File: src/rtl/load_store_unit_pkg.sv
// Shared types for the load/store unit: instruction encodings, FSM states and size masks.
// Split (misaligned) access support is selected with the MISALIGNED_SPLIT_EN macro.
package load_store_unit_pkg;

    typedef enum logic [1:0] {
        INSTR_NONE  = 2'd0,
        LOAD        = 2'd1,
        STORE       = 2'd2,
        INSTR_OTHER = 2'd3
    } InstructionTypes;

    typedef enum logic [2:0] {
        LOAD_BYTE   = 3'd0,
        LOAD_HALF   = 3'd1,
        LOAD_WORD   = 3'd2,
        ULOAD_BYTE  = 3'd3,
        ULOAD_HALF  = 3'd4,
        STORE_BYTE  = 3'd5,
        STORE_HALF  = 3'd6,
        STORE_WORD  = 3'd7
    } InstructionSubTypes;

    typedef enum logic [1:0] {
        IDLE  = 2'd0,
        BEAT0 = 2'd1,
        BEAT1 = 2'd2,
        RESP  = 2'd3
    } lsu_state_t;

    localparam logic [3:0] MASK_BYTE = 4'b0001;
    localparam logic [3:0] MASK_HALF = 4'b0011;
    localparam logic [3:0] MASK_WORD = 4'b1111;

    function automatic logic [2:0] size_bytes(input InstructionSubTypes t);
        case (t)
            LOAD_BYTE, ULOAD_BYTE, STORE_BYTE: return 3'd1;
            LOAD_HALF, ULOAD_HALF, STORE_HALF: return 3'd2;
            default:                           return 3'd4;
        endcase
    endfunction

    function automatic logic [3:0] size_mask(input InstructionSubTypes t);
        case (t)
            LOAD_BYTE, ULOAD_BYTE, STORE_BYTE: return MASK_BYTE;
            LOAD_HALF, ULOAD_HALF, STORE_HALF: return MASK_HALF;
            default:                           return MASK_WORD;
        endcase
    endfunction

endpackage

File: src/rtl/load_store_unit_align.sv
// Combinational lane steering for the load/store unit: byte enables, store data shifting,
// split detection and load assembly/extension. Used with or without MISALIGNED_SPLIT_EN.
module lsu_align
    import load_store_unit_pkg::*;
#(
    parameter int DATA_WIDTH = 32
) (
    input  logic [1:0]            offset,
    input  InstructionSubTypes    sub_type,
    input  logic [DATA_WIDTH-1:0] store_data,
    input  logic [DATA_WIDTH-1:0] rdata0,
    input  logic [DATA_WIDTH-1:0] rdata1,
    output logic                  split,
    output logic [3:0]            byte_en0,
    output logic [3:0]            byte_en1,
    output logic [DATA_WIDTH-1:0] wdata0,
    output logic [DATA_WIDTH-1:0] wdata1,
    output logic [DATA_WIDTH-1:0] load_data
);

    logic [3:0]              mask;
    logic [2:0]              nbytes;
    logic [4:0]              bit_off;
    logic [7:0]              be_wide;
    logic [2*DATA_WIDTH-1:0] wd_wide;
    logic [DATA_WIDTH-1:0]   hi_part;
    logic [DATA_WIDTH-1:0]   word;

    assign mask    = size_mask(sub_type);
    assign nbytes  = size_bytes(sub_type);
    assign bit_off = {offset, 3'b000};
    assign split   = ({1'b0, offset} + nbytes) > 3'd4;

    // Shifting into a double-width vector yields both beats at once: the upper half
    // is exactly what spills into the next word.
    assign be_wide  = {4'b0000, mask} << offset;
    assign wd_wide  = {{DATA_WIDTH{1'b0}}, store_data} << bit_off;
    assign byte_en0 = be_wide[3:0];
    assign byte_en1 = be_wide[7:4];
    assign wdata0   = wd_wide[DATA_WIDTH-1:0];
    assign wdata1   = wd_wide[2*DATA_WIDTH-1:DATA_WIDTH];

    assign hi_part = split ? (rdata1 << (6'd32 - {1'b0, bit_off})) : {DATA_WIDTH{1'b0}};
    assign word    = (rdata0 >> bit_off) | hi_part;

    always_comb begin
        load_data = word;
        case (sub_type)
            LOAD_BYTE:  load_data = {{(DATA_WIDTH-8){word[7]}}, word[7:0]};
            LOAD_HALF:  load_data = {{(DATA_WIDTH-16){word[15]}}, word[15:0]};
            ULOAD_BYTE: load_data = {{(DATA_WIDTH-8){1'b0}}, word[7:0]};
            ULOAD_HALF: load_data = {{(DATA_WIDTH-16){1'b0}}, word[15:0]};
            default:    ;
        endcase
    end

endmodule

File: src/rtl/load_store_unit.sv
// Load/store unit: accepts one memory op at a time and runs up to two memory beats.
// Define MISALIGNED_SPLIT_EN to split word-crossing accesses; otherwise they fault.
module load_store_unit
    import load_store_unit_pkg::*;
#(
    parameter int DATA_WIDTH = 32
) (
    input  logic                  iClk,
    input  logic                  iRst,
    input  logic                  iReqValid,
    output logic                  oReqReady,
    input  InstructionTypes       iInstructionType,
    input  InstructionSubTypes    iMemoryInstructionType,
    input  logic [31:0]           iAddress,
    input  logic [DATA_WIDTH-1:0] iStoreData,
    output logic                  oRespValid,
    output logic [DATA_WIDTH-1:0] oLoadData,
    output logic                  oMisaligned,
    output logic                  oMemReq,
    input  logic                  iMemAck,
    output logic                  oMemWe,
    output logic [31:0]           oMemAddr,
    output logic [3:0]            oMemByteEn,
    output logic [DATA_WIDTH-1:0] oMemWData,
    input  logic [DATA_WIDTH-1:0] iMemRData,
    output lsu_state_t            oState
);

`ifdef MISALIGNED_SPLIT_EN
    localparam logic SPLIT_EN = 1'b1;
`else
    localparam logic SPLIT_EN = 1'b0;
`endif

    // Handshake: a request transfers on a rising edge where iReqValid and oReqReady are
    // both high; oReqReady is high only in IDLE and RESP. Each memory beat transfers on
    // an edge where oMemReq and iMemAck are both high; outputs hold until then.

    lsu_state_t            state;
    InstructionTypes       op_q;
    InstructionSubTypes    sub_q;
    logic [1:0]            off_q;
    logic [DATA_WIDTH-1:0] data_q;
    logic [DATA_WIDTH-1:0] rdata0_q;
    logic                  zero_beat_q;
    logic                  fault_q;

    logic                  accept_phase;
    logic                  handshake;
    logic                  is_mem_in;
    logic                  first_ack;
    logic                  last_ack;

    logic [1:0]            al_offset;
    InstructionSubTypes    al_sub;
    logic [DATA_WIDTH-1:0] al_data;
    logic [DATA_WIDTH-1:0] al_rdata0;
    logic                  al_split;
    logic [3:0]            al_be0;
    logic [3:0]            al_be1;
    logic [DATA_WIDTH-1:0] al_wdata0;
    logic [DATA_WIDTH-1:0] al_wdata1;
    logic [DATA_WIDTH-1:0] al_load;

    assign oState       = state;
    assign accept_phase = (state == IDLE) || (state == RESP);
    assign handshake    = iReqValid && oReqReady;
    assign is_mem_in    = (iInstructionType == LOAD) || (iInstructionType == STORE);

    // The aligner sees the incoming request while accepting and the latched op otherwise.
    assign al_offset = accept_phase ? iAddress[1:0] : off_q;
    assign al_sub    = accept_phase ? iMemoryInstructionType : sub_q;
    assign al_data   = accept_phase ? iStoreData : data_q;
    assign al_rdata0 = (state == BEAT1) ? rdata0_q : iMemRData;

    assign first_ack = (state == BEAT0) && !zero_beat_q && iMemAck && al_split && SPLIT_EN;
    assign last_ack  = iMemAck && (((state == BEAT0) && !zero_beat_q && !(al_split && SPLIT_EN))
                                   || (state == BEAT1));

    lsu_align #(.DATA_WIDTH(DATA_WIDTH)) u_align (
        .offset     (al_offset),
        .sub_type   (al_sub),
        .store_data (al_data),
        .rdata0     (al_rdata0),
        .rdata1     (iMemRData),
        .split      (al_split),
        .byte_en0   (al_be0),
        .byte_en1   (al_be1),
        .wdata0     (al_wdata0),
        .wdata1     (al_wdata1),
        .load_data  (al_load)
    );

    always_ff @(posedge iClk or posedge iRst) begin
        if (iRst) begin
            state       <= IDLE;
            oReqReady   <= 1'b1;
            oRespValid  <= 1'b0;
            oMisaligned <= 1'b0;
            oLoadData   <= '0;
            oMemReq     <= 1'b0;
            oMemWe      <= 1'b0;
            oMemAddr    <= '0;
            oMemByteEn  <= '0;
            oMemWData   <= '0;
            op_q        <= INSTR_NONE;
            sub_q       <= LOAD_BYTE;
            off_q       <= '0;
            data_q      <= '0;
            rdata0_q    <= '0;
            zero_beat_q <= 1'b0;
            fault_q     <= 1'b0;
        end else begin
            oRespValid <= 1'b0;
            case (state)
                IDLE, RESP: begin
                    oMisaligned <= 1'b0;
                    if (handshake) begin
                        state      <= BEAT0;
                        oReqReady  <= 1'b0;
                        op_q       <= iInstructionType;
                        sub_q      <= iMemoryInstructionType;
                        off_q      <= iAddress[1:0];
                        data_q     <= iStoreData;
                        oMemAddr   <= {iAddress[31:2], 2'b00};
                        oMemByteEn <= al_be0;
                        oMemWData  <= al_wdata0;
                        if (is_mem_in && !(al_split && !SPLIT_EN)) begin
                            oMemReq     <= 1'b1;
                            oMemWe      <= (iInstructionType == STORE);
                            zero_beat_q <= 1'b0;
                            fault_q     <= 1'b0;
                        end else begin
                            // Non-memory ops and unsupported splits pass through with no beat.
                            oMemReq     <= 1'b0;
                            oMemWe      <= 1'b0;
                            zero_beat_q <= 1'b1;
                            fault_q     <= is_mem_in;
                        end
                    end else begin
                        state     <= IDLE;
                        oReqReady <= 1'b1;
                    end
                end
                BEAT0: begin
                    if (zero_beat_q) begin
                        state       <= RESP;
                        oRespValid  <= 1'b1;
                        oMisaligned <= fault_q;
                        oReqReady   <= 1'b1;
                    end else if (first_ack) begin
                        state      <= BEAT1;
                        oMemAddr   <= oMemAddr + 32'd4;
                        oMemByteEn <= al_be1;
                        oMemWData  <= al_wdata1;
                        rdata0_q   <= iMemRData;
                    end
                end
                default: ;
            endcase

            if (last_ack) begin
                state       <= RESP;
                oMemReq     <= 1'b0;
                oRespValid  <= 1'b1;
                oMisaligned <= 1'b0;
                oReqReady   <= 1'b1;
                if (op_q == LOAD) oLoadData <= al_load;
            end
        end
    end

endmodule

File: config.mk
export PLATFORM = asap7
export DESIGN_NAME = load_store_unit
export DESIGN_NICKNAME = d
export VERILOG_FILES = /design/src/rtl/load_store_unit_pkg.sv /design/src/rtl/load_store_unit_align.sv /design/src/rtl/load_store_unit.sv
export SDC_FILE = /design/constraint.sdc
export NUM_CORES = 1
export LEC_CHECK = 0
export CAP_MARGIN = 40
export CELL_PAD_IN_SITES_DETAIL_PLACEMENT = 1
export CELL_PAD_IN_SITES_GLOBAL_PLACEMENT = 1
export CORE_MARGIN = 3
export CORE_UTILIZATION = 54
export CORNER = WC
export CTS_CLUSTER_DIAMETER = 8
export DETAILED_ROUTE_END_ITERATION = 8
export DONT_BUFFER_PORTS = 1
export GPL_TIMING_DRIVEN = 0
export PLACE_DENSITY = 0.85
export SYNTH_ARGS = -nofsm -noshare
export SYNTH_HDL_FRONTEND = slang
export SYNTH_SLANG_ARGS = --single-unit
File: constraint.sdc
# times in ps, capacitances in fF
create_clock -name iClk -period 1570 [get_ports iClk]
set_input_delay 157 -clock iClk [delete_from_list [all_inputs] [get_ports iClk]]
set_output_delay 157 -clock iClk [all_outputs]
set_load 5 [all_outputs]
==> results of run 1 <==
-- metrics by stage --
stage	total power (uW)	setup WS (ps)	util	instance area [um2]
final	705	931	0.624	140
after global routing	729	912	0.624	140
after CTS	705	937	0.624	140
after detailed placement	626	900	0.598	134
after global placement	621	335	0.593	133
after floorplan	561	574	-	130
-- cells in the final DEF, fill, tap and decap left out, drive strengths merged, types with 26 or more instances in the layout --
cell       count
BUF          107
AND3          45
DFFASRHQN    138
AO21          79
NOR2          29
TIEHI        138
OA211         26
OA21          86
AND2          38
NAND2         62
INV          149
OR2           35
-- worst max-delay path: stages, from the launching register on --
cell	delay [ps]
DFFASRHQNx1	94
BUFx6f	42
XNOR2x1	40
BUFx6f	38
NAND2x1	41
AND3x1	85
OA21x2	53
OA21x2	55
AOI21x1	60
BUFx6f	58
AOI22x1	25
-- final timing paths --
kind	endpoint	slack (ps)	from
max	oLoadData[19]	931	oState[0]
min in group iClk	data_q[10]	36	iStoreData[10]
min reg2reg	oLoadData[18]	83	oLoadData[18]
max in group asynchronous	oReqReady	1386	iRst
max reg2reg	oLoadData[19]	931	oState[0]
min	oMemAddr[19]	29	iRst
-- cells by family (layout without fill, tap and decap cells) --
family | count (synthesis) | count (layout) | share of synthesized area
AND/OR/NAND/NOR | 251 | 251 | 0.184
AO/OA/AOI/OAI | 308 | 308 | 0.280
buffers and inverters | 226 | 260 | 0.108
other | 2 | 140 | 0.000705
XOR/XNOR | 4 | 4 | 0.00529
flip-flops | 138 | 138 | 0.422
-- layout make-up --
cell class / count / area, um2 / area share
Buffer: 86 / 7.23 / 0.0517
Clock buffer: 18 / 3.57 / 0.0255
Clock inverter: 13 / 2.17 / 0.0155
Inverter: 140 / 6.20 / 0.0443
Multi-Input combinational cell: 563 / 58.2 / 0.416
Sequential cell: 138 / 52.3 / 0.374
Tap cell: 110 / 3.21 / 0.0229
Tie cell: 140 / 6.12 / 0.0437
Timing Repair Buffer: 3 / 0.962 / 0.00687
-- metal layers --
metal / routed length (um) / vias to the layer above / global-route usage
M7: 0 / - / 0
M6: 1 / 0 / 0
M5: 260 / 6 / 0.0419
M4: 614 / 145 / 0.0595
M3: 1760 / 789 / 0.190
M2: 1210 / 5400 / 0.200
M1: - / 3325 / -
-- power groups by stage --
stage	combinational (uW)	sequential (uW)	clock, uW
after global placement	456	165	0
after floorplan	398	162	0
final	463	163	78.6
after detailed placement	461	165	0
after global routing	482	165	82.0
after CTS	463	163	79.2
-- state kept, by name, summed over array words and instances, names as in the netlist --
| name | count |
|---|---|
| data_q | 24 |
| fault_q | 1 |
| oLoadData | 32 |
| oMemAddr | 30 |
| oMemByteEn | 4 |
| oMemReq | 1 |
| oMemWData | 32 |
| oMemWe | 1 |
| oMisaligned | 1 |
| oReqReady | 1 |
| oRespValid | 1 |
| oState | 2 |
| off_q | 2 |
| op_q | 2 |
| sub_q | 3 |
| zero_beat_q | 1 |
==> metrics.cfg, run 1 <==
[power_and_ir_drop]
p_clk_frac=0.112
internal-power_uw=371
combPwrFrac=0.657
swShare=0.472
leakage_uw=1.30
powerDensity_nw_per_um2=5030
seqPwrFrac=0.231
netSwitchingPower_uw=333
ir_worst_vdd_uv=1420

[cts]
clockBufferDepth=2
cts_resized=0
cts_setup_buffers=0
clock-sinks=138
htree_levels=4
clock_latency_ps=127
cts_tree=built
cts_made_buffers=17
clk_pin_slew_ps=25
cts.hold.buffers_added=0
cts-root-buf=BUFx4

[timing]
fin_crit_sh=0.407
min_period_ps=639
whs_ps=29.2
fmax_ghz=1.57
hold_viol=0
setup_tns_ps=0
grt_setup_unrepaired=false
slew_headroom=0.525
finalSetupViolCount=0
drv_slew=0
skew_ps=10.3
worst_pin_slew_ps=152

[synth]
ys_ff_latch=138
avgSynthCellArea_um2=0.133
ys_async_sr_fraction=1.00
synth_area_leader_cell=DFFASRHQNx1
synth_flop_cell=DFFASRHQNx1
yosysSeqAreaShare=0.422
syn-cell-area_um2=124
ys_top_cells_by_area=DFFASRHQNx1 42%, OA21x2 7.1%, AO21x1 5.6%
synth_cell_types=35
yosysMostFrequentCell=INVx1
netlist_instances=929
synth_top_area_share=0.422
synth_common_cells=139 x INVx1, 138 x DFFASRHQNx1, 86 x OA21x2
yosys_warnings=1

[place]
dp_hpwl_um=3120
port_buffers=0
routabilityCongestion=0.574
placed_cells=1180

[hold_path]
worstHoldPathType=in2async

[worst_setup_path]
critPathCaptureType=flip-flop
cp_max_fo=10
r2r_cells=10
startpoint_type=flip-flop
crit_arrival_ps=726
required_ps=1657
path_class=reg2reg

[detailed_routing]
drtAntennaViolNets=0
first_pass_iters=4
wire_per_inst_um=3.18
drt-total-wl_um=3860
via_per_inst=7.98
drtIter0Drc=212
vias=9665
remaining_drc_errors=0

[floorplan]
start_util=0.552
die_h_um=21.2
dieArea_um2=447
die_w_um=21.2
core_area_um2=225
rows=55
num_io_pins=212

[global_route]
grt_usage=0.0999
grt_overflow=0
grt_pass1_wl_um=5530
grt_max_degree=39
grt_pass1_vias=8674

[finish]
syn_to_final_growth_pct=12.9
final_layout_size_suffix_gt1_frac=0.298
diodes=0
fin_nets=1194
num-fill-cells=1728
fin_cells=1211

[run_status]
outcome=finished clean

[run]
maxCapViolCount=0

No activity file was read; power rests on OpenSTA's default activity.
==> inputs of run 2 (changes only) <==
--- a/config.mk
+++ b/config.mk
@@ -9,13 +9,13 @@
 export CELL_PAD_IN_SITES_DETAIL_PLACEMENT = 1
 export CELL_PAD_IN_SITES_GLOBAL_PLACEMENT = 1
 export CORE_MARGIN = 3
-export CORE_UTILIZATION = 54
+export CORE_UTILIZATION = 50
 export CORNER = WC
 export CTS_CLUSTER_DIAMETER = 8
 export DETAILED_ROUTE_END_ITERATION = 8
 export DONT_BUFFER_PORTS = 1
 export GPL_TIMING_DRIVEN = 0
-export PLACE_DENSITY = 0.85
+export PLACE_DENSITY = 0.79
 export SYNTH_ARGS = -nofsm -noshare
 export SYNTH_HDL_FRONTEND = slang
 export SYNTH_SLANG_ARGS = --single-unit
==> constraint.sdc (replaced) <==
# times in ps, capacitances in fF
create_clock -name iClk -period 610 [get_ports iClk]
set_input_delay 61 -clock iClk [delete_from_list [all_inputs] [get_ports iClk]]
set_output_delay 61 -clock iClk [all_outputs]
set_load 5 [all_outputs]
==> run 2 against run 1 <==
Compared with the run above: die area grew 5.7%; count of clock-buffer cells in the layout grew 1; total power grew to 2.8 times the previous value; core utilization grew 3.5 points; clock skew is 1.2 ps lower; register-to-register slack lost 920 ps; wire length is 18% higher; largest power group unchanged; highest routed layer is now M5.
==> metrics.cfg, run 2 (synthesis gave the netlist of run 1 again) <==
[finish]
finish.utilization=0.659  ; +0.0353
reg.largest.list=oLoadData (32), oMemWData (32), oMemAddr (30)
final_common_cell=BUFx2
final_layout_size_suffix_gt1_frac=0.428  ; +0.130
syn_to_final_growth_pct=28.5
mostFrequentLayoutCells=297 x BUFx2, 138 x INVx1, 138 x DFFASRHQNx1, 138 x TIEHIx1, 86 x OA21x2
fin_cells=1454  ; +20%
fin_nets=1432  ; +20%
diodes=0  ; unchanged

[cts]
clockBufferDepth=2  ; unchanged
cts_made_buffers=17  ; unchanged
clock_latency_ps=126  ; -2 ps
cts-root-buf=BUFx4
clk_pin_slew_ps=26  ; about the same
clock-sinks=138  ; unchanged
cts_tree=built
htree_levels=4  ; unchanged

[detailed_routing]
via_per_inst=7.56  ; -5.3%
first_pass_iters=4  ; unchanged
m3_length_um=2200  ; +25%
drt-total-wl_um=4550  ; +18%
wire_per_inst_um=3.13  ; -1.7%
wl_m4_um=707  ; +15%
drtAntennaViolNets=0  ; unchanged
vias=11000  ; +14%
remaining_drc_errors=0  ; unchanged
drtIter0Drc=314  ; +48%
m2_length_um=1370  ; +13%

[worst_setup_path]
reg2reg_slack_ps=11  ; -920 ps
critPathCaptureType=flip-flop
cp_max_fo=10  ; unchanged
endpoint=oLoadData[31]
crit_slowest_cell=DFFASRHQNx1
startpoint_type=flip-flop
cp_slowest_stage_delay_ps=96  ; about the same
path_class=reg2reg
required_ps=696  ; -961 ps
crit_path_start=oState[0]
crit_arrival_ps=685  ; -41 ps
r2r-end=oLoadData[31]
crit_chain=BUFx6f, XOR2x2, BUFx6f, NAND2x1, OA211x2, AO21x2, NAND2x1, BUFx3, OA33x2, AOI22x1
r2r_cells=10  ; unchanged
r2r-start=oState[0]

[floorplan]
core_area_um2=242  ; +7.7%
start_util=0.513  ; -0.0395
die_w_um=21.7  ; +2.8%
num_io_pins=212  ; unchanged
rows=57  ; +3.6%
dieArea_um2=473  ; +5.7%
die_h_um=21.7  ; +2.8%

[global_route]
grt_pass1_wl_um=6530  ; +18%
grt_usage=0.111  ; +0.0115
grt_pass1_vias=10200  ; +18%
grt_max_degree=56  ; +44%
grt_overflow=0  ; unchanged

[place]
dp_hpwl_um=3170  ; +1.6%
routabilityCongestion=0.580  ; +1.1%
placed_cells=1183  ; +0.25%
port_buffers=0  ; unchanged
post-place-ws_ps=-19.2  ; -919 ps

[power_and_ir_drop]
ir_worst_vdd_uv=4270  ; +200%
combPwrFrac=0.676  ; +0.019
leakage_uw=1.55  ; +20%
powerDensity_nw_per_um2=12300  ; +140%
internal-power_uw=1050  ; +180%
netSwitchingPower_uw=915  ; +180%
seqPwrFrac=0.214  ; -0.017
swShare=0.466  ; -0.00616
power_uw=1960  ; +180%
p_clk_frac=0.110  ; -0.002

[timing]
fmax_ghz=1.67  ; +6.7%
finalSetupViolCount=0  ; unchanged
whs_ps=3.25  ; -26.0 ps
hold_viol=0  ; unchanged
min_period_ps=599  ; -40.3 ps
fin_crit_sh=0.981  ; +0.574
slew_headroom=0.496  ; -0.0289
fin_ws_ps=11.3  ; -920 ps
drv_slew=0  ; unchanged
skew_ps=9.06  ; -1.22 ps
worst_pin_slew_ps=161  ; +9.25 ps

[hold_path]
worstHoldPathType=in2reg
worstHoldPathCells=4

[run]
maxCapViolCount=0  ; unchanged

[run_status]
outcome=finished clean

[run 2: cell count changes in the layout (fill, tap and decap cells not counted), sizes merged]
cell | previous run | this run
INV | 149 | 146
CKINVDC | 4 | 7
BUF | 107 | 346
[run 2: cell type report]
type                       instances  area [um2]
clock inverter                    13        2.93
clock buffer                      19        3.75
tap                              114        3.32
timing repair buffer             241        18.6
inverter                         140        6.24
tie                              140        6.12
fill                            1939        82.5
buffer                            86        7.45
multi-input combinational        563        58.6
sequential                       138        52.3
[run 2: per-layer routing]
| layer | vias to the layer above | part of all wire | GRT usage |
|---|---|---|---|
| M5 | 0 | 0.060 | 0.0418 |
| M2 | 6040 | 0.30 | 0.217 |
| M6 | 0 | 0 | 0 |
| M4 | 182 | 0.16 | 0.0574 |
| M3 | 961 | 0.48 | 0.228 |
| M1 | 3802 | - | - |
| M7 | - | 0 | 0 |
[run 2: critical path: cells and delay by family, from the launching register on]
kind	cells	cell delay, ps
DFF	1	96
xor gates and xnor gates	1	58
and+or+nand+nor	2	65
buffers and inverters	3	135
AOI/OAI and AO/OA	4	200
[run 2: how the worst min path moves through the flow]
stage | from | end | slack (ps)
global placement | iAddress[21] | oMemAddr[21] | 76
detailed placement | iRst | oMemAddr[8] | 60
floorplan | iStoreData[23] | data_q[23] | 76
global route | iMemRData[24] | oLoadData[24] | 0.4
finish | iMemRData[1] | oLoadData[25] | 3
CTS | iMemRData[13] | oLoadData[29] | 0.2
[run 2: power groups by stage]
stage | clock network [uW] | registers [uW] | logic [uW]
2_1_floorplan | 0 | 416 | 1020
3_3_place_gp | 0 | 421 | 1180
3_5_place_dp | 0 | 423 | 1190
4_1_cts | 215 | 418 | 1290
5_1_grt | 222 | 426 | 1380
6_report | 215 | 421 | 1330
[run 2: metrics by stage]
| step | setup TNS, ps | cell area (um2) |
|---|---|---|
| after floorplan | 0 | 130 |
| after global placement | -118 | 133 |
| after detailed placement | -222 | 134 |
| after CTS | 0 | 158 |
| after global routing | -0.697 | 159 |
| final | 0 | 159 |
[run 2: timing repair]
action                     in CTS  in global routing
setup buffers                   6                  6
hold buffers                  223                  4
setup endpoints to repair      22                 36
pin swaps                       2                  5
hold endpoints to repair      170                  4
